`config.mk`:
```
export PLATFORM = asap7
export DESIGN_NAME = fetch_stage
export DESIGN_NICKNAME = d
export VERILOG_FILES = /design/src/rtl/fetch_stage_pkg.sv /design/src/rtl/fetch_fifo.sv /design/src/rtl/fetch_stage.sv
export SDC_FILE = /design/constraint.sdc
export NUM_CORES = 1
export LEC_CHECK = 0
export BUFFER_PORTS_ARGS = -buffer_cell BUFx2_ASAP7_75t_R
export CAP_MARGIN = 15
export CORE_MARGIN = 2.5
export CORE_UTILIZATION = 59
export CORNER = BC
export CTS_CLUSTER_DIAMETER = 50
export DETAILED_ROUTE_END_ITERATION = 7
export PLACE_DENSITY = 0.83
export SLEW_MARGIN = 10
export SYNTH_ARGS = -nofsm -noshare
export SYNTH_HDL_FRONTEND = slang
export SYNTH_SLANG_ARGS = --single-unit
```
`constraint.sdc`:
```
# times in ps, capacitances in fF
create_clock -name clk -period 280 [get_ports clk]
set_input_delay 42 -clock clk [delete_from_list [all_inputs] [get_ports clk]]
set_output_delay 42 -clock clk [all_outputs]
set_load 2 [all_outputs]
```
`src/rtl/fetch_stage_pkg.sv`:
```
// Shared definitions for the instruction fetch stage: the reset-time
// constants, the fetch FSM state encoding and the {pc, insn} record that
// travels from instruction memory to decode.
package fetch_stage_pkg;

   // Canonical RISC-V no-op (addi x0, x0, 0), shown to decode before the
   // first real instruction arrives.
   localparam logic [31:0] NOP_INSN          = 32'h0000_0013;
   localparam logic [31:0] BASE_ADDR_DEFAULT = 32'h0100_0000;

   typedef enum logic [1:0] {
      BOOT  = 2'd0,
      RUN   = 2'd1,
      FLUSH = 2'd2
   } fetch_state_e;

   typedef struct packed {
      logic [31:0] pc;
      logic [31:0] insn;
   } fetch_entry_t;

endpackage

```
`src/rtl/fetch_fifo.sv`:
```
// Small synchronous FIFO used by the fetch stage, both for the decode-side
// instruction buffer and for the queue of PCs whose memory requests are in
// flight.
//
// Ports:
//   clk, reset_n  clock and asynchronous active-low reset
//   push_i/data_i write an entry (ignored when full unless popping too)
//   pop_i         drop the head entry (ignored when empty)
//   flush_i       discard every entry; takes priority over push/pop
//   data_o        head entry, straight from storage (registered)
//   count_o       number of valid entries
module fetch_fifo #(
   parameter int              WIDTH     = 64,
   parameter int              DEPTH     = 2,
   parameter int              CNT_W     = $clog2(DEPTH + 1),
   parameter logic [WIDTH-1:0] RESET_VAL = '0
) (
   input  logic             clk,
   input  logic             reset_n,
   input  logic             push_i,
   input  logic [WIDTH-1:0] data_i,
   input  logic             pop_i,
   input  logic             flush_i,
   output logic [WIDTH-1:0] data_o,
   output logic [CNT_W-1:0] count_o
);

   localparam int PTR_W = (DEPTH > 1) ? $clog2(DEPTH) : 1;

   logic [WIDTH-1:0] mem_q [DEPTH];
   logic [WIDTH-1:0] mem_d [DEPTH];
   logic [PTR_W-1:0] wr_q, wr_d, rd_q, rd_d;
   logic [CNT_W-1:0] count_q, count_d;
   logic             do_push, do_pop;

   // Pointers wrap explicitly so DEPTH need not be a power of two.
   function automatic logic [PTR_W-1:0] ptr_inc(input logic [PTR_W-1:0] p);
      return (p == PTR_W'(DEPTH - 1)) ? '0 : p + PTR_W'(1);
   endfunction

   assign do_pop  = pop_i && (count_q != '0);
   assign do_push = push_i && ((count_q != CNT_W'(DEPTH)) || do_pop);

   // Next-state for storage, pointers and occupancy.
   always_comb begin
      mem_d   = mem_q;
      wr_d    = wr_q;
      rd_d    = rd_q;
      count_d = count_q;
      if (flush_i) begin
         wr_d    = '0;
         rd_d    = '0;
         count_d = '0;
      end else begin
         if (do_push) begin
            mem_d[wr_q] = data_i;
            wr_d        = ptr_inc(wr_q);
         end
         if (do_pop) begin
            rd_d = ptr_inc(rd_q);
         end
         count_d = count_q + CNT_W'(do_push) - CNT_W'(do_pop);
      end
   end

   // Storage is reset as well so the head shows RESET_VAL out of reset.
   always_ff @(posedge clk or negedge reset_n) begin
      if (!reset_n) begin
         for (int i = 0; i < DEPTH; i++) begin
            mem_q[i] <= RESET_VAL;
         end
         wr_q    <= '0;
         rd_q    <= '0;
         count_q <= '0;
      end else begin
         mem_q   <= mem_d;
         wr_q    <= wr_d;
         rd_q    <= rd_d;
         count_q <= count_d;
      end
   end

   assign data_o  = mem_q[rd_q];
   assign count_o = count_q;

endmodule

```
`src/rtl/fetch_stage.sv`:
```
// Instruction fetch stage: owns the PC, issues in-order requests to
// instruction memory (req/gnt, in-order rvalid), buffers the returned words
// and hands {pc, insn} to decode with valid/ready. Redirects from branch
// resolution restart fetch and discard every request still in flight.
//
// Ports:
//   clk, reset_n              clock, asynchronous active-low reset
//   imem_req_o/imem_addr_o    fetch request and word-aligned address
//   imem_gnt_i                request accepted this cycle
//   imem_rvalid_i/rdata_i     in-order response
//   redirect_i/redirect_pc_i  taken branch/jump pulse and its target
//   valid_o/ready_i           decode handshake for insn_o/pc_o
//   misaligned_o              pulse after a redirect to a non-word target
module fetch_stage
   import fetch_stage_pkg::*;
#(
   parameter int                DWIDTH     = 32,
   parameter int                AWIDTH     = 32,
   parameter logic [AWIDTH-1:0] BASE_ADDR  = BASE_ADDR_DEFAULT,
   parameter int                FIFO_DEPTH = 2
) (
   input  logic              clk,
   input  logic              reset_n,
   output logic              imem_req_o,
   output logic [AWIDTH-1:0] imem_addr_o,
   input  logic              imem_gnt_i,
   input  logic              imem_rvalid_i,
   input  logic [DWIDTH-1:0] imem_rdata_i,
   input  logic              redirect_i,
   input  logic [AWIDTH-1:0] redirect_pc_i,
   output logic              valid_o,
   input  logic              ready_i,
   output logic [DWIDTH-1:0] insn_o,
   output logic [AWIDTH-1:0] pc_o,
   output logic              misaligned_o
);

   localparam int                  CNT_W     = $clog2(FIFO_DEPTH + 1);
   localparam int                  ENTRY_W   = AWIDTH + DWIDTH;
   localparam logic [CNT_W:0]      DEPTH_C   = (CNT_W + 1)'(FIFO_DEPTH);
   localparam logic [ENTRY_W-1:0]  BUF_RESET = {BASE_ADDR, DWIDTH'(NOP_INSN)};

   fetch_state_e      state_q, state_d;
   logic [AWIDTH-1:0] pc_q, pc_d;
   logic [CNT_W-1:0]  out_q, out_d;
   logic [CNT_W-1:0]  drop_q, drop_d;
   logic              misaligned_q, misaligned_d;

   logic               redirect_act, grant, resp_live, resp_keep, dec_pop;
   logic [CNT_W:0]     credit_used;
   logic [CNT_W-1:0]   buf_count, pcq_count;
   logic [ENTRY_W-1:0] buf_head;
   logic [AWIDTH-1:0]  pcq_head;

   // Every outstanding request already owns a buffer slot, so a returning
   // word can always be accepted. All terms are registered, which keeps
   // req/addr stable while memory withholds the grant.
   assign credit_used  = {1'b0, out_q} + {1'b0, buf_count};
   assign imem_req_o   = (state_q == RUN) && (credit_used < DEPTH_C);
   assign imem_addr_o  = pc_q;
   assign grant        = imem_req_o && imem_gnt_i;

   assign redirect_act = redirect_i && (state_q != BOOT);
   // A response with nothing outstanding (e.g. left over from before a
   // reset) is ignored outright.
   assign resp_live    = imem_rvalid_i && (out_q != '0) && (state_q != BOOT);
   assign resp_keep    = resp_live && !redirect_act && (drop_q == '0);
   assign dec_pop      = valid_o && ready_i;

   // PCs of live requests; stale requests are tracked only by drop_cnt,
   // so this queue is flushed on redirect and a grant in that cycle is not
   // recorded.
   fetch_fifo #(
      .WIDTH     (AWIDTH),
      .DEPTH     (FIFO_DEPTH),
      .CNT_W     (CNT_W),
      .RESET_VAL (BASE_ADDR)
   ) u_pc_queue (
      .clk     (clk),
      .reset_n (reset_n),
      .push_i  (grant && !redirect_act),
      .data_i  (pc_q),
      .pop_i   (resp_keep),
      .flush_i (redirect_act),
      .data_o  (pcq_head),
      .count_o (pcq_count)
   );

   fetch_fifo #(
      .WIDTH     (ENTRY_W),
      .DEPTH     (FIFO_DEPTH),
      .CNT_W     (CNT_W),
      .RESET_VAL (BUF_RESET)
   ) u_insn_buf (
      .clk     (clk),
      .reset_n (reset_n),
      .push_i  (resp_keep),
      .data_i  ({pcq_head, imem_rdata_i}),
      .pop_i   (dec_pop),
      .flush_i (redirect_act),
      .data_o  (buf_head),
      .count_o (buf_count)
   );

   // FSM and PC/credit bookkeeping. A redirect overrides everything else;
   // the drop count it loads already includes this cycle's grant and
   // excludes this cycle's (discarded) response.
   always_comb begin
      state_d      = state_q;
      pc_d         = pc_q;
      drop_d       = drop_q;
      out_d        = out_q + CNT_W'(grant) - CNT_W'(resp_live);
      misaligned_d = redirect_act && (redirect_pc_i[1:0] != 2'b00);
      if (state_q == BOOT) begin
         state_d = RUN;
      end else if (redirect_act) begin
         pc_d    = {redirect_pc_i[AWIDTH-1:2], 2'b00};
         drop_d  = out_d;
         state_d = (out_d != '0) ? FLUSH : RUN;
      end else begin
         if (grant) begin
            pc_d = pc_q + AWIDTH'(4);
         end
         if (resp_live && (drop_q != '0)) begin
            drop_d = drop_q - CNT_W'(1);
         end
         if ((state_q == FLUSH) && (drop_d == '0)) begin
            state_d = RUN;
         end
      end
   end

   always_ff @(posedge clk or negedge reset_n) begin
      if (!reset_n) begin
         state_q      <= BOOT;
         pc_q         <= BASE_ADDR;
         out_q        <= '0;
         drop_q       <= '0;
         misaligned_q <= 1'b0;
      end else begin
         state_q      <= state_d;
         pc_q         <= pc_d;
         out_q        <= out_d;
         drop_q       <= drop_d;
         misaligned_q <= misaligned_d;
      end
   end

   assign valid_o      = (buf_count != '0);
   assign pc_o         = buf_head[ENTRY_W-1:DWIDTH];
   assign insn_o       = buf_head[DWIDTH-1:0];
   assign misaligned_o = misaligned_q;

   a_resp_has_credit : assert property (@(posedge clk) disable iff (!reset_n)
      (imem_rvalid_i && (state_q != BOOT)) |-> (out_q != '0));

   a_inflight_accounting : assert property (@(posedge clk) disable iff (!reset_n)
      out_q == (pcq_count + drop_q));

endmodule

```
Word-level counts from Yosys, hierarchy flattened
Index checks and enable logic that the tools add are counted.
{"block": "classes", "add_sub_neg": 13, "mux": 36, "bitwise": 6, "reduce_logical": 40, "order_cmp": 7, "n_eq_ne": 4}
{"operator": "64-bit two-way mux", "n": 4}
{"operator": "32-bit two-way mux", "n": 6}
{"operator": "128-bit bitwise mux", "n": 1}
{"operator": "64-bit bitwise mux", "n": 1}
{"operator": "64-bit demux with 1-bit select", "n": 1}
{"operator": "32-bit by 3-bit adder with 32-bit output (second input constant)", "n": 1}
{"operator": "32-bit demux with 1-bit select", "n": 1}
{"operator": "2-bit nonzero test", "n": 12}
{"operator": "2-bit two-way mux", "n": 10}
{"operator": "1-bit logical AND", "n": 18}
{"operator": "1-bit two-way mux", "n": 12}
{"operator": "2-bit greater-or-equal comparator (second input constant)", "n": 4}
{"operator": "1-bit NOT with 2-bit output", "n": 4}
{"operator": "2-bit by 1-bit adder with 2-bit output", "n": 3}
{"operator": "2-bit zero test", "n": 3}
{"operator": "2-bit AND reduction", "n": 3}
{"operator": "2-bit by 1-bit subtractor with 2-bit output", "n": 3}
{"operator": "1-bit adder (second input constant)", "n": 4}
{"operator": "2-bit by 1-bit < comparator with 1-bit output (second input constant)", "n": 2}
{"operator": "2-bit inequality test (second input constant)", "n": 2}
{"operator": "2-bit by 2-bit adder with 3-bit output", "n": 1}
{"operator": "3-bit by 2-bit < comparator with 1-bit output (second input constant)", "n": 1}
{"operator": "3-bit nonzero test", "n": 1}
{"operator": "2-bit by 1-bit equality test with 1-bit output (second input constant)", "n": 1}
{"operator": "5 further kinds", "n": 7}
{"block": "totals", "out_inout_bits": 99, "wordCells": 121, "in_bits": 70, "reg_bits": 239}

Longest topological paths before layout
Gate-level depths: netlist (run 1).
{"block": "logic_depth", "ltp_word": 12, "depth_mapped": 9, "depth_no_buf": 5}

Cells and area by module
A second synthesis (run 1) with hierarchy kept.
{"block": "unflattened", "cells_unflattened": 1385, "hier_area_um2": 189.963}
{"mod": "fetch_fifo at u_insn_buf", "seq_area_each_um2": 50.039, "cells_per_inst": 732, "area_per_inst_um2": 99.931, "instances": 1}
{"mod": "fetch_fifo at u_pc_queue", "seq_area_each_um2": 25.777, "cells_per_inst": 380, "area_per_inst_um2": 52.226, "instances": 1}
{"mod": "fetch_stage", "seq_area_each_um2": 14.026, "cells_per_inst": 273, "area_per_inst_um2": 37.806, "instances": 1}

Worst setup path before layout (run 1)
No wires, ideal clock.
{"block": "synth_timing", "path_type": "register to register", "start": "register out_q[1]", "end": "register u_insn_buf.mem_q[23] (netlist bit)", "arrival_ps": 201.9, "period_less_slack_ps": 216.6, "path_slack_ps": 63.4, "setup_time_ps": 14.7, "path_stages_with_launch": 8, "required_ps": 265.3, "cell_sequence": "DFFASRHQNx1 > NAND2x1 > AND5x1 > OA211x2 > BUFx3 > BUFx3 > BUFx2 > OA21x2"}
{"block": "synth_via", "elab_chain_cells": 7}
{"item": "from (decl)", "line_no": "fetch_stage.sv:45", "source": "logic [CNT_W-1:0] out_q, out_d;"}
{"item": "from (signal assigned)", "line_no": "fetch_stage.sv:143", "source": "out_q <= out_d;"}
{"item": "2-bit nonzero test", "line_no": "fetch_stage.sv:66", "source": "assign resp_live = imem_rvalid_i && (out_q != '0) && (state_q != BOOT);"}
{"item": "1-bit logical AND (2 in series)", "line_no": "fetch_stage.sv:66"}
{"item": "1-bit logical AND (2 in series)", "line_no": "fetch_stage.sv:67", "source": "assign resp_keep = resp_live && !redirect_act && (drop_q == '0);"}
{"item": "1-bit logical AND", "line_no": "fetch_fifo.sv:42", "source": "assign do_push = push_i && ((count_q != CNT_W'(DEPTH)) || do_pop);"}
{"item": "2-bit AND reduction (no line)"}
{"item": "to (signal assigned)", "line_no": "fetch_fifo.sv:76", "source": "mem_q <= mem_d;"}
{"item": "to (decl)", "line_no": "fetch_fifo.sv:30", "source": "logic [WIDTH-1:0] mem_q [DEPTH];"}
Every way passes these cells.
A chain may end at the register's enable or synchronous reset.

Worst setup path in the final report (run 1)
{"block": "layout_timing", "start": "register out_q[1]", "end": "register u_insn_buf.mem_q[75] (netlist bit)"}
Same word-level chain as after synthesis.

==> results of run 1 <==
==> worst max-delay path, stage by stage, from the launching register on <==
cell         delay (ps)
DFFASRHQNx1          55
NAND2x1              21
AND5x1               59
OA211x2              38
BUFx6f               25
NOR2x1               18
AO21x1               19
==> cell type report <==
cell class	count	area, µm²
Clock buffer	47	7.100
Clock inverter	1	0.07290
Fill cell	1419	77.41
Inverter	137	5.992
Multi-Input combinational cell	768	75.06
Sequential cell	229	86.81
Tap cell	126	3.674
Tie cell	233	10.19
Timing Repair Buffer	335	25.79
==> power breakdown <==
part	total, mW	internal (mW)	leakage, nW	switching (mW)
logic	2.87	1.51	74.2	1.37
clock network	1.06	0.634	6.04	0.427
registers	2.64	2.09	27.2	0.547
==> layout by cell type, fill, tap and decap left out, types with 30 or more instances in the layout <==
master and count:
AOI21x1 34, NAND2x1 167, AND2x2 36, BUFx8 33
TIEHIx1 229, AND3x1 30, NOR2x1 94, DFFASRHQNx1 229
BUFx2 307, OA21x2 132, OAI21x1 42, AO21x1 126
INVx1 137
==> per-stage QoR <==
stage	setup WS (ps)	hold WS (ps)
after global placement	31.62	38.22
after detailed placement	26.08	38.44
after global routing	0.2352	0.9880
after floorplan	63.43	16.21
final	-3.156	5.329
after CTS	2.504	1.768
==> worst max-delay path by stage <==
stage,start,to,slack (ps),cells after the start
after floorplan,out_q[1],u_insn_buf.mem_q[23],63,7
after global placement,out_q[1],u_insn_buf.mem_q[71],32,6
after detailed placement,out_q[1],u_insn_buf.mem_q[72],26,6
after CTS,u_insn_buf.rd_q,insn_o[8],3,4
after global routing,u_insn_buf.rd_q,insn_o[11],0.2,4
final,out_q[1],u_insn_buf.mem_q[75],-3,6
==> state kept, by name, indices dropped and copies added, names as in the netlist <==
name                count
u_pc_queue.count_o      2
u_pc_queue.mem_q       60
u_insn_buf.mem_q      124
u_insn_buf.count_o      2
u_insn_buf.rd_q         1
imem_addr_o            30
state_q                 2
u_pc_queue.rd_q         1
u_pc_queue.wr_q         1
misaligned_o            1
drop_q                  2
u_insn_buf.wr_q         1
out_q                   2
==> logic make-up (layout without fill, tap and decap cells) <==
family / after synthesis / count (layout) / synth area share
simple gates: 392 / 392 / 0.2006
compound gates: 348 / 348 / 0.2005
buf+inv: 230 / 520 / 0.07787
flops: 229 / 229 / 0.4943
xor+xnor: 28 / 28 / 0.02623
other cells: 2 / 233 / 0.0004981
==> repair_timing <==
action,in CTS,in global routing
endpoints found under the hold margin,133,0
setup buffers,0,0
endpoints found under the setup margin,0,20
resized for setup,0,5
hold buffers,134,0
==> layer usage <==
metal | track usage | vias to the layer above
M6 | 0 | 0
M1 | - | 4740
M5 | 0.01472 | 0
M4 | 0.03521 | 98
M7 | 0 | -
M3 | 0.1816 | 906
M2 | 0.2053 | 6851
==> results summary, run 1 <==
The flow ran to the end, but the final reports show violations. The checks that failed: negative setup slack. Summing every instance area after synthesis gives 175.6 µm². The global router's overall resource usage is 0.08966. The clock sink total came out at 229. The via count of the first global-routing pass is 11,490.

The area inside the core boundary is 292.1 µm². The utilization of the core after routing is 0.7350. The synthesis-to-layout area growth is 22.24%. The length in cells of the worst reg-to-reg path came out at 6. In the post-synthesis netlist, the biggest area contributors are DFFASRHQNx1 (49%), NAND2x1 (8.3%), OA21x2 (7.7%). The maximum clock frequency came out at 3532 MHz. The worst clock skew is 5.409 ps. Data on the critical path is required at its endpoint by 346 ps. The commonest register cell after synthesis is DFFASRHQNx1. The number of distinct library cells after synthesis came out at 34.

The instance count along the most critical hold path came out at 4. Among all cell types in the netlist, the one instantiated most often is DFFASRHQNx1. The number of core rows came out at 63. The biggest area contributor in the post-synthesis netlist is DFFASRHQNx1. The total of buffers placed on input and output ports came out at 164.

The power per cell area came out at 30,610 nW/µm². Setup violations remaining at the end of the flow were counted as 5. In this run the most critical hold path is launched from imem_rdata_i[3]. The path class of the lowest-slack min-delay path is input port to register.

For this run, the number of standard cells in the final layout without fillers is 1,876. The I/O pin total is 169. The number of iterations in the first detailed-routing pass is 4. In this run the critical register-to-register path is launched from out_q[1]. The floorplan step defined a die boundary enclosing 495.2 µm². The startpoint kind of the worst setup timing path is a register. For this run, design rule violations remaining after detail routing come to 0. The final layout net count came out at 1,800. The share of final-layout standard cells stronger than drive strength 1 came out at 0.3371.

The mean post-synth cell area came out at 0.1429 µm². The later-pin clock latency in the skew report is 73 ps. The half-perimeter wire length of the detailed placement result came out at 2665 µm. The sum of routed wire length over all layers came out at 3743 µm.

The first-pass GRT wire length is 5999 µm. For this run, the number of Yosys warnings is 1. The critical path is of the register to register type. The final max-slew violation count came out at 0.

The die height is 22.25 µm. In this run the worst path has a maximum fanout of 55. The average routed wire per standard cell is 1.995 µm. Once detail routing completed, the nets flagged for antenna violations numbered 0.

Sorting the synthesized cells by how often they occur yields DFFASRHQNx1 (229), NAND2x1 (167), INVx1 (137). The total routed wire length on the M2 layer came out at 1285 µm. TritonCTS built the clock tree.

The final design instance area without fill is 214.7 µm². The number of CTS-inserted buffers is 26. Synthesis produced 1,229 cells. The data arrival time of the critical path is 349 ps. The worst-case hold path end point is u_insn_buf.mem_q[67]. The post-detailed-placement cell area is 197.7 µm². Entering global routing, the biggest net connects 56 pins. The horizontal die dimension is 22.25 µm.

The worst-case vdd ir drop is 11,500 µV. The count of vias placed by the detailed router came out at 12,600. The worst register-to-register path ends at u_insn_buf.mem_q[75]. The number of hold violations in the final report is 0.

The wire length on M4 came out at 561 µm. The share of flip-flops with an asynchronous set or reset after synthesis came out at 1.000. 0 antenna diodes ended up in the layout. The via density per instance came out at 6.714. The global-route congestion overflow total came out at 0. After the first detailed-routing iteration, the DRC count stood at 332. The total placed cells including tap cells came out at 1,694. In this run the clock root is driven by a BUFx4. The clock passes through at most 3 buffers. Setup repair after global routing left no endpoint under its margin. Summed over all cells, the static leakage comes to 107.4 nW.

The summed negative setup slack over all endpoints is -8.360 ps. The overall power of the completed layout came out at 6.571 mW. The wire length on M3 came out at 1806 µm.

CTS built an H-tree with a depth of 1. The share of synthesized area occupied by flip-flops and latches is 0.4943. At the end of routability-driven placement, the weighted congestion stood at 0.5485. The flip-flop and latch count after synthesis came out at 229. In the finished design, the share of the clock period the worst path needs comes to 1.011. Routed signal wires occupy layers up through M5. For the pin with the worst max-slew slack, the measured transition is 130.1 ps. Measured against its own limit, the worst slew margin works out to 0.5934.

The clock transition at the registers of the reported paths came out at 13 ps. The flop-to-flop setup slack is -3 ps. STA classifies the critical path endpoint as a register. The final critical delay including setup and external delays came out at 283.2 ps. Setup slack on the critical path of the routed design comes to -3.156 ps. The count of maximum capacitance violations came out at 0.

The starting density of the core is 0.6013. The fraction of synthesized cell area taken by the top area cell type is 0.4943.
(Power assumes the default switching activity.)
==> inputs of run 2 (changes only) <==
Settings changed: PLACE_DENSITY 0.83 to 0.82.
==> run 2 against run 1 <==
The run now ends clean. Hold slack got worse by 2.5 ps. Sequential power about the same. Global-route usage decreased by 0.22 points. Combinational power about the same. Largest power group unchanged. Sequential share of layout area increased by 0.13 points. Routed wire length decreased by 1.7%. Die area unchanged. Register-to-register slack improved by 5 ps. Clock power decreased by 8%. Sequential cell count unchanged. Total power decreased by 1.0%. Via count decreased by 1.1%.
==> results summary, run 2 (same netlist as run 1, synthesis figures left out) <==
The number of iterations in the first detailed-routing pass came out at 4 (unchanged). The sum of routed wire length over all layers was 3680 µm (was 3743 µm). The data arrival time of the critical path came out at 341 ps (was 349 ps). The starting density of the core came out at 0.6013 (unchanged). Most frequent cells in the layout: BUFx2 (303), DFFASRHQNx1 (229), TIEHIx1 (229) (was BUFx2 (307), DFFASRHQNx1 (229), TIEHIx1 (229)). The antenna violation net count after detailed routing was 0 (unchanged). The startpoint kind of the worst setup timing path was a register (unchanged). The horizontal die dimension is 22.25 µm (unchanged).

The actual slew at the worst max-slew pin came out at 111.3 ps (was 130.1 ps). The buffer cell driving the clock tree root is BUFx4 (unchanged). The largest net degree at the start of global routing was 66 (was 56). The worst-case vdd ir drop is 11,290 µV (was 11,500 µV). The launching instance or port of the critical path is state_q[0] (was out_q[1]). The utilization of the core after routing is 0.7327 (was 0.7350). The total placed cells including tap cells came out at 1,692 (was 1,694). The via density per instance came out at 6.673 (was 6.714). The count of maximum capacitance violations is 0 (unchanged). The power per cell area came out at 30,390 nW/µm² (was 30,610 nW/µm²). The register with the most flip-flops is u_insn_buf.mem_q (unchanged). The path class of the lowest-slack min-delay path is input port to register (unchanged). The tightest slew margin relative to the limit came out at 0.6522 (was 0.5934).

The critical path endpoint category is a register (unchanged). The final design instance area without fill is 214.0 µm² (was 214.7 µm²). The post-route fraction of the period consumed by the critical path came out at 0.9927 (was 1.011). The worst reg2reg path startpoint is state_q[0] (was out_q[1]). The global router's overall resource usage was 0.08748 (was 0.08966). The summed negative setup slack over all endpoints came out at 0 ps (was -8.360 ps). The synthesis-to-layout area growth is 21.85% (was 22.24%). The area inside the core boundary was 292.1 µm² (unchanged). The DRC violations left is 0 (unchanged). The category of the most critical setup path is register to register (unchanged).

The post-detailed-placement cell area is 198.1 µm² (was 197.7 µm²). The overall power of the completed layout was 6.504 mW (was 6.571 mW). The routability congestion estimate came out at 0.5515 (was 0.5485).

The deepest level of the CTS H-tree is 1 (unchanged). The detailed router's first-iteration violation count is 310 (was 332). The clock tree buffer depth was 3 (unchanged). The final critical delay including setup and external delays came to 278.0 ps (was 283.2 ps). The maximum fanout encountered on the critical timing path came to 60 (was 55). The first-pass GRT wire length was 5857 µm (was 5999 µm).

The count of vias placed by the detailed router is 12,450 (was 12,600). The die height is 22.25 µm (unchanged). The final cell count without fillers came to 1,866 (was 1,876). The later-pin clock latency in the skew report came out at 73 ps (about the same). The half-perimeter wire length of the detailed placement result is 2638 µm (was 2665 µm). The most common cell after layout, fill and taps aside was BUFx2 (unchanged). Result of the run: finished, final reports clean (was finished with violations). The total of endpoints with negative setup slack in the final report came to 0 (was 5).

The number of CTS-inserted buffers is 26 (unchanged). The final layout net count came to 1,794 (was 1,800). The worst path required time is 343 ps (was 346 ps).

The final max-slew violation count came to 0 (unchanged). The global-route congestion overflow total came out at 0 (unchanged). The critical hold path startpoint is redirect_pc_i[10] (was imem_rdata_i[3]). The maximum clock frequency was 3598 MHz (was 3532 MHz). The average routed wire per standard cell came out at 1.972 µm (was 1.995 µm). The number of hold violations in the final report came to 0 (unchanged).

The fill cell instance count of the final layout was 1,438 (was 1,419). The clock sink total came out at 229 (unchanged). The share of final-layout standard cells stronger than drive strength 1 came out at 0.3333 (was 0.3371).

The worst clock skew was 5.661 ps (was 5.409 ps). The count of antenna diodes in the layout is 0 (unchanged). The via count of the first global-routing pass came out at 11,110 (was 11,490).

The I/O pin total is 169 (unchanged). The total of buffers placed on input and output ports came out at 164 (unchanged). The number of core rows came out at 63 (unchanged). The TritonCTS clock tree is done (unchanged).

The leakage dissipation is 107.2 nW (was 107.4 nW). The die area is 495.2 µm² (unchanged). RSZ-0062 raised after global routing: no (unchanged). The clock transition at the registers of the reported paths came to 12 ps (was 13 ps). The flip-flop count of the largest register, all copies and words added came out at 124 (unchanged).
==> run 2: layout make-up <==
type,count,area [µm²],area share
Timing Repair Buffer,329,25.86,0.1209
Clock buffer,44,6.415,0.02998
Sequential cell,229,86.81,0.4056
Multi-Input combinational cell,768,75.06,0.3507
Inverter,137,5.992,0.02800
Tap cell,126,3.674,0.01717
Tie cell,233,10.19,0.04762
==> run 2: final timing paths <==
kind	end	slack, ps	cells past startpoint
max	u_insn_buf.mem_q[125]	2	6
min	imem_addr_o[10]	3	4
max reg2reg	u_insn_buf.mem_q[125]	2	6
min reg2reg	u_insn_buf.mem_q[113]	38	1
max in group asynchronous	u_insn_buf.mem_q[111]	193	6
min in group asynchronous	u_pc_queue.mem_q[24]	12	4
==> run 2: worst max-delay path, cell delays in order, from the launching register on <==
cell,delay (ps)
DFFASRHQNx1,58
AOI21x1,12
AND5x1,42
OA211x2,51
BUFx24,25
NAND2x1,31
OAI21x1,11
==> run 2: repair_timing <==
action,in CTS,in global routing
gates resized for setup,0,1
setup buffers,1,0
hold endpoints to repair,120,3
hold buffers,126,3
endpoints found under the setup margin,23,11
==> run 2: stage by stage <==
| stage | worst slack (ps) | hold WS, ps |
|---|---|---|
| after floorplan | 63.43 | 16.21 |
| after global placement | 34.98 | 38.25 |
| after detailed placement | 33.68 | 38.47 |
| after CTS | 5.824 | 0.1440 |
| after global routing | 0.08374 | 0.04170 |
| final | 2.044 | 2.879 |
==> run 2: layer usage <==
metal	vias to the layer above	global-route usage	wire length, µm
M5	0	0.01361	87
M7	-	0	0
M2	6699	0.2072	1294
M3	928	0.1742	1760
M4	100	0.03166	538
M6	0	0	0
M1	4725	-	-
==> run 2: power breakdown <==
| group | leakage, nW | switching [mW] | internal, mW | total [mW] |
|---|---|---|---|---|
| combinational | 74.6 | 1.37 | 1.52 | 2.89 |
| sequential | 27.2 | 0.542 | 2.09 | 2.63 |
| clock | 5.35 | 0.414 | 0.566 | 0.980 |
==> inputs of run 3 (changes only) <==
Settings changed: CORE_UTILIZATION 59 to 60, PLACE_DENSITY 0.82 to 0.83, SLEW_MARGIN 10 to 0.
Clock period 280 ps to 320 ps, I/O delays scaled along.
==> run 3 against run 2 <==
Design area shrank 0.61%. Routed wire length grew 1.0%. Sequential share of layout area grew 0.25 points. Register-to-register slack gained 35 ps. Die area shrank 1.3%. Via count shrank 0.46%. Hold slack gained 1.1 ps. Combinational power shrank 13%. Count of clock-buffer cells in the layout grew 5. Sequential cell count is the same.
==> results summary, run 3 (same netlist as run 1, synthesis figures left out) <==
Static timing analysis puts the maximum clock frequency at 3412 MHz. The worst-case hold path end point is u_insn_buf.mem_q[79] (was imem_addr_o[10]). The number of hold violations in the final report is 0 (unchanged). The TritonCTS clock tree is done (unchanged). The capturing point of the worst reg2reg path is u_insn_buf.mem_q[72] (was u_insn_buf.mem_q[125]). The fill cell instance count of the final layout is 1,417 (was 1,438). The placement-stage worst setup slack was 53.28 ps (was 33.68 ps).

The highest-delay cell along the critical path is DFFASRHQNx1 (unchanged). Worst path cell trace: BUFx3 -> NAND2x1 -> OA21x2 -> BUFx2 (was AOI21x1 -> AND5x1 -> OA211x2 -> BUFx24 -> NAND2x1 -> OAI21x1). The average routed wire per standard cell came out at 2.020 µm (was 1.972 µm). The count of antenna diodes in the layout came out at 0 (unchanged).

The DRC violations left came out at 0 (unchanged). The overall power of the completed layout came to 5.758 mW (was 6.504 mW). The flip-flop count of the largest register, all copies and words added came out at 124 (unchanged). The critical path endpoint category is an output pin (was register). The horizontal die dimension was 22.11 µm (was 22.25 µm). The post-route fraction of the period consumed by the critical path came out at 0.9158. The synthesis-to-layout area growth came to 21.10% (was 21.85%). The routability congestion estimate came to 0.5425 (was 0.5515). The most common cell after layout, fill and taps aside is BUFx2 (unchanged). The global router's overall resource usage came out at 0.08900 (was 0.08748). The worst setup margin is 26.95 ps (was 2.044 ps). The length in cells of the worst reg-to-reg path came out at 6 (unchanged).

The final layout net count is 1,767 (was 1,794). The worst slack on hold paths came out at 3.997 ps (was 2.879 ps). The final max-slew violation count is 0 (unchanged). The count of maximum capacitance violations was 0 (unchanged). The later-pin clock latency in the skew report came to 72 ps (was 73 ps).

The utilization of the core after routing is 0.7446 (was 0.7327). The power per cell area came out at 27,070 nW/µm² (was 30,390 nW/µm²). RSZ-0062 raised after global routing: no (unchanged).

Result of the run: finished, final reports clean (unchanged). The data arrival time of the critical path came out at 245 ps (was 341 ps). The buffer cell driving the clock tree root is BUFx4 (unchanged). The worst-case vdd ir drop came out at 9760 µV (was 11,290 µV). The actual slew at the worst max-slew pin is 179.0 ps (was 111.3 ps).

The I/O pin total came out at 169 (unchanged). The summed negative setup slack over all endpoints came out at 0 ps (unchanged). The clock sink total is 229 (unchanged). The final critical delay including setup and external delays is 293.1 ps.

The die height came out at 22.11 µm (was 22.25 µm). The flop-to-flop setup slack was 37 ps (was 2 ps). The worst path required time is 272 ps (was 343 ps). The sum of routed wire length over all layers is 3718 µm (was 3680 µm). The path class of the lowest-slack min-delay path was input port to register (unchanged).

The detailed router's first-iteration violation count came out at 343 (was 310). The antenna violation net count after detailed routing came out at 0 (unchanged). The area inside the core boundary is 285.7 µm² (was 292.1 µm²).

The count of vias placed by the detailed router is 12,400 (was 12,450). The first-pass GRT wire length came out at 5795 µm (was 5857 µm). The via density per instance came out at 6.733 (was 6.673).

The category of the most critical setup path is register to output pin (was register to register). The number of CTS-inserted buffers came out at 27 (was 26). The instance count along the most critical hold path is 3 (was 4). The startpoint kind of the worst setup timing path is a register (unchanged). The worst clock skew came to 5.415 ps (was 5.661 ps).

The share of final-layout standard cells stronger than drive strength 1 came out at 0.3244 (was 0.3333). The number of iterations in the first detailed-routing pass is 4 (unchanged). The number of core rows came out at 62 (was 63). The critical hold path startpoint is imem_rdata_i[15] (was redirect_pc_i[10]). The clock tree buffer depth came out at 3 (unchanged). The largest incremental delay on the critical path came to 65 ps (was 58 ps).

The worst reg2reg path startpoint is out_q[1] (was state_q[0]). Most frequent cells in the layout: BUFx2 (283), DFFASRHQNx1 (229), TIEHIx1 (229) (was BUFx2 (303), DFFASRHQNx1 (229), TIEHIx1 (229)). The deepest level of the CTS H-tree is 1 (unchanged). The starting density of the core was 0.6148 (was 0.6013). The via count of the first global-routing pass came out at 11,020 (was 11,110). The largest net degree at the start of global routing came out at 95 (was 66).

The total of endpoints with negative setup slack in the final report is 0 (unchanged). The die area is 488.8 µm² (was 495.2 µm²). The total of buffers placed on input and output ports came out at 164 (unchanged). The clock transition at the registers of the reported paths came out at 11 ps (was 12 ps). The tightest slew margin relative to the limit came to 0.4405 (was 0.6522). The half-perimeter wire length of the detailed placement result is 2638 µm (unchanged).

The leakage dissipation came out at 106.2 nW (was 107.2 nW). The maximum fanout encountered on the critical timing path is 29 (was 60). The register with the most flip-flops is u_insn_buf.mem_q (unchanged). The global-route congestion overflow total came out at 0 (unchanged).
[run 3: cell types whose count changed in the layout (fill, tap and decap cells not counted), sizes merged]
cell	previous run	this run
BUF	373	350
[run 3: worst max path at each step]
| stage | start | to | slack (ps) | cells past startpoint |
|---|---|---|---|---|
| final | u_insn_buf.rd_q | insn_o[11] | 27 | 4 |
| after global routing | u_insn_buf.rd_q | insn_o[3] | 18 | 4 |
| after CTS | u_insn_buf.rd_q | insn_o[8] | 28 | 4 |
| after detailed placement | out_q[1] | u_insn_buf.mem_q[28] | 53 | 5 |
| after global placement | redirect_i | u_pc_queue.mem_q[55] | 57 | 8 |
| after floorplan | out_q[1] | u_insn_buf.mem_q[23] | 103 | 7 |
[run 3: repair_timing]
item / CTS / global route
hold buffers: 94 / 15
setup buffers: 0 / 0
hold endpoints to repair: 120 / 25
resized for setup: 0 / 0
[run 3: cell type report]
cell class                 instances  area, µm²  area share
multi-input combinational        768      75.06      0.3529
timing repair buffer             301      23.68      0.1113
tap                              124      3.616     0.01700
clock buffer                      49      7.348     0.03455
tie                              233      10.19     0.04792
sequential                       229      86.81      0.4081
inverter                         137      5.992     0.02817
[run 3: critical path, delay by kind of cell (launching register included)]
kind / cells / cell delay (ps)
buffers and inverters: 2 / 57
DFF: 1 / 65
and+or+nand+nor: 1 / 21
AOI/OAI and AO/OA: 1 / 18
[run 3: through the flow]
step	std cells	area, µm²
floorplan	1460	185.7
global placement	1683	197.4
detailed placement	1683	197.4
CTS	1826	211.6
global route	1841	212.7
finish	1841	212.7
[run 3: metal layers]
| layer | wire [µm] | vias to the layer above | track usage |
|---|---|---|---|
| M6 | 0 | 0 | 0 |
| M1 | - | 4673 | - |
| M7 | 0 | - | 0 |
| M2 | 1300 | 6786 | 0.2071 |
| M5 | 96 | 0 | 0.01523 |
| M4 | 533 | 98 | 0.03670 |
| M3 | 1788 | 838 | 0.1765 |
[run 3: power breakdown]
| group | switching [mW] | total [mW] | internal [mW] |
|---|---|---|---|
| clock network | 0.372 | 0.943 | 0.571 |
| registers | 0.481 | 2.31 | 1.83 |
| logic | 1.19 | 2.51 | 1.31 |
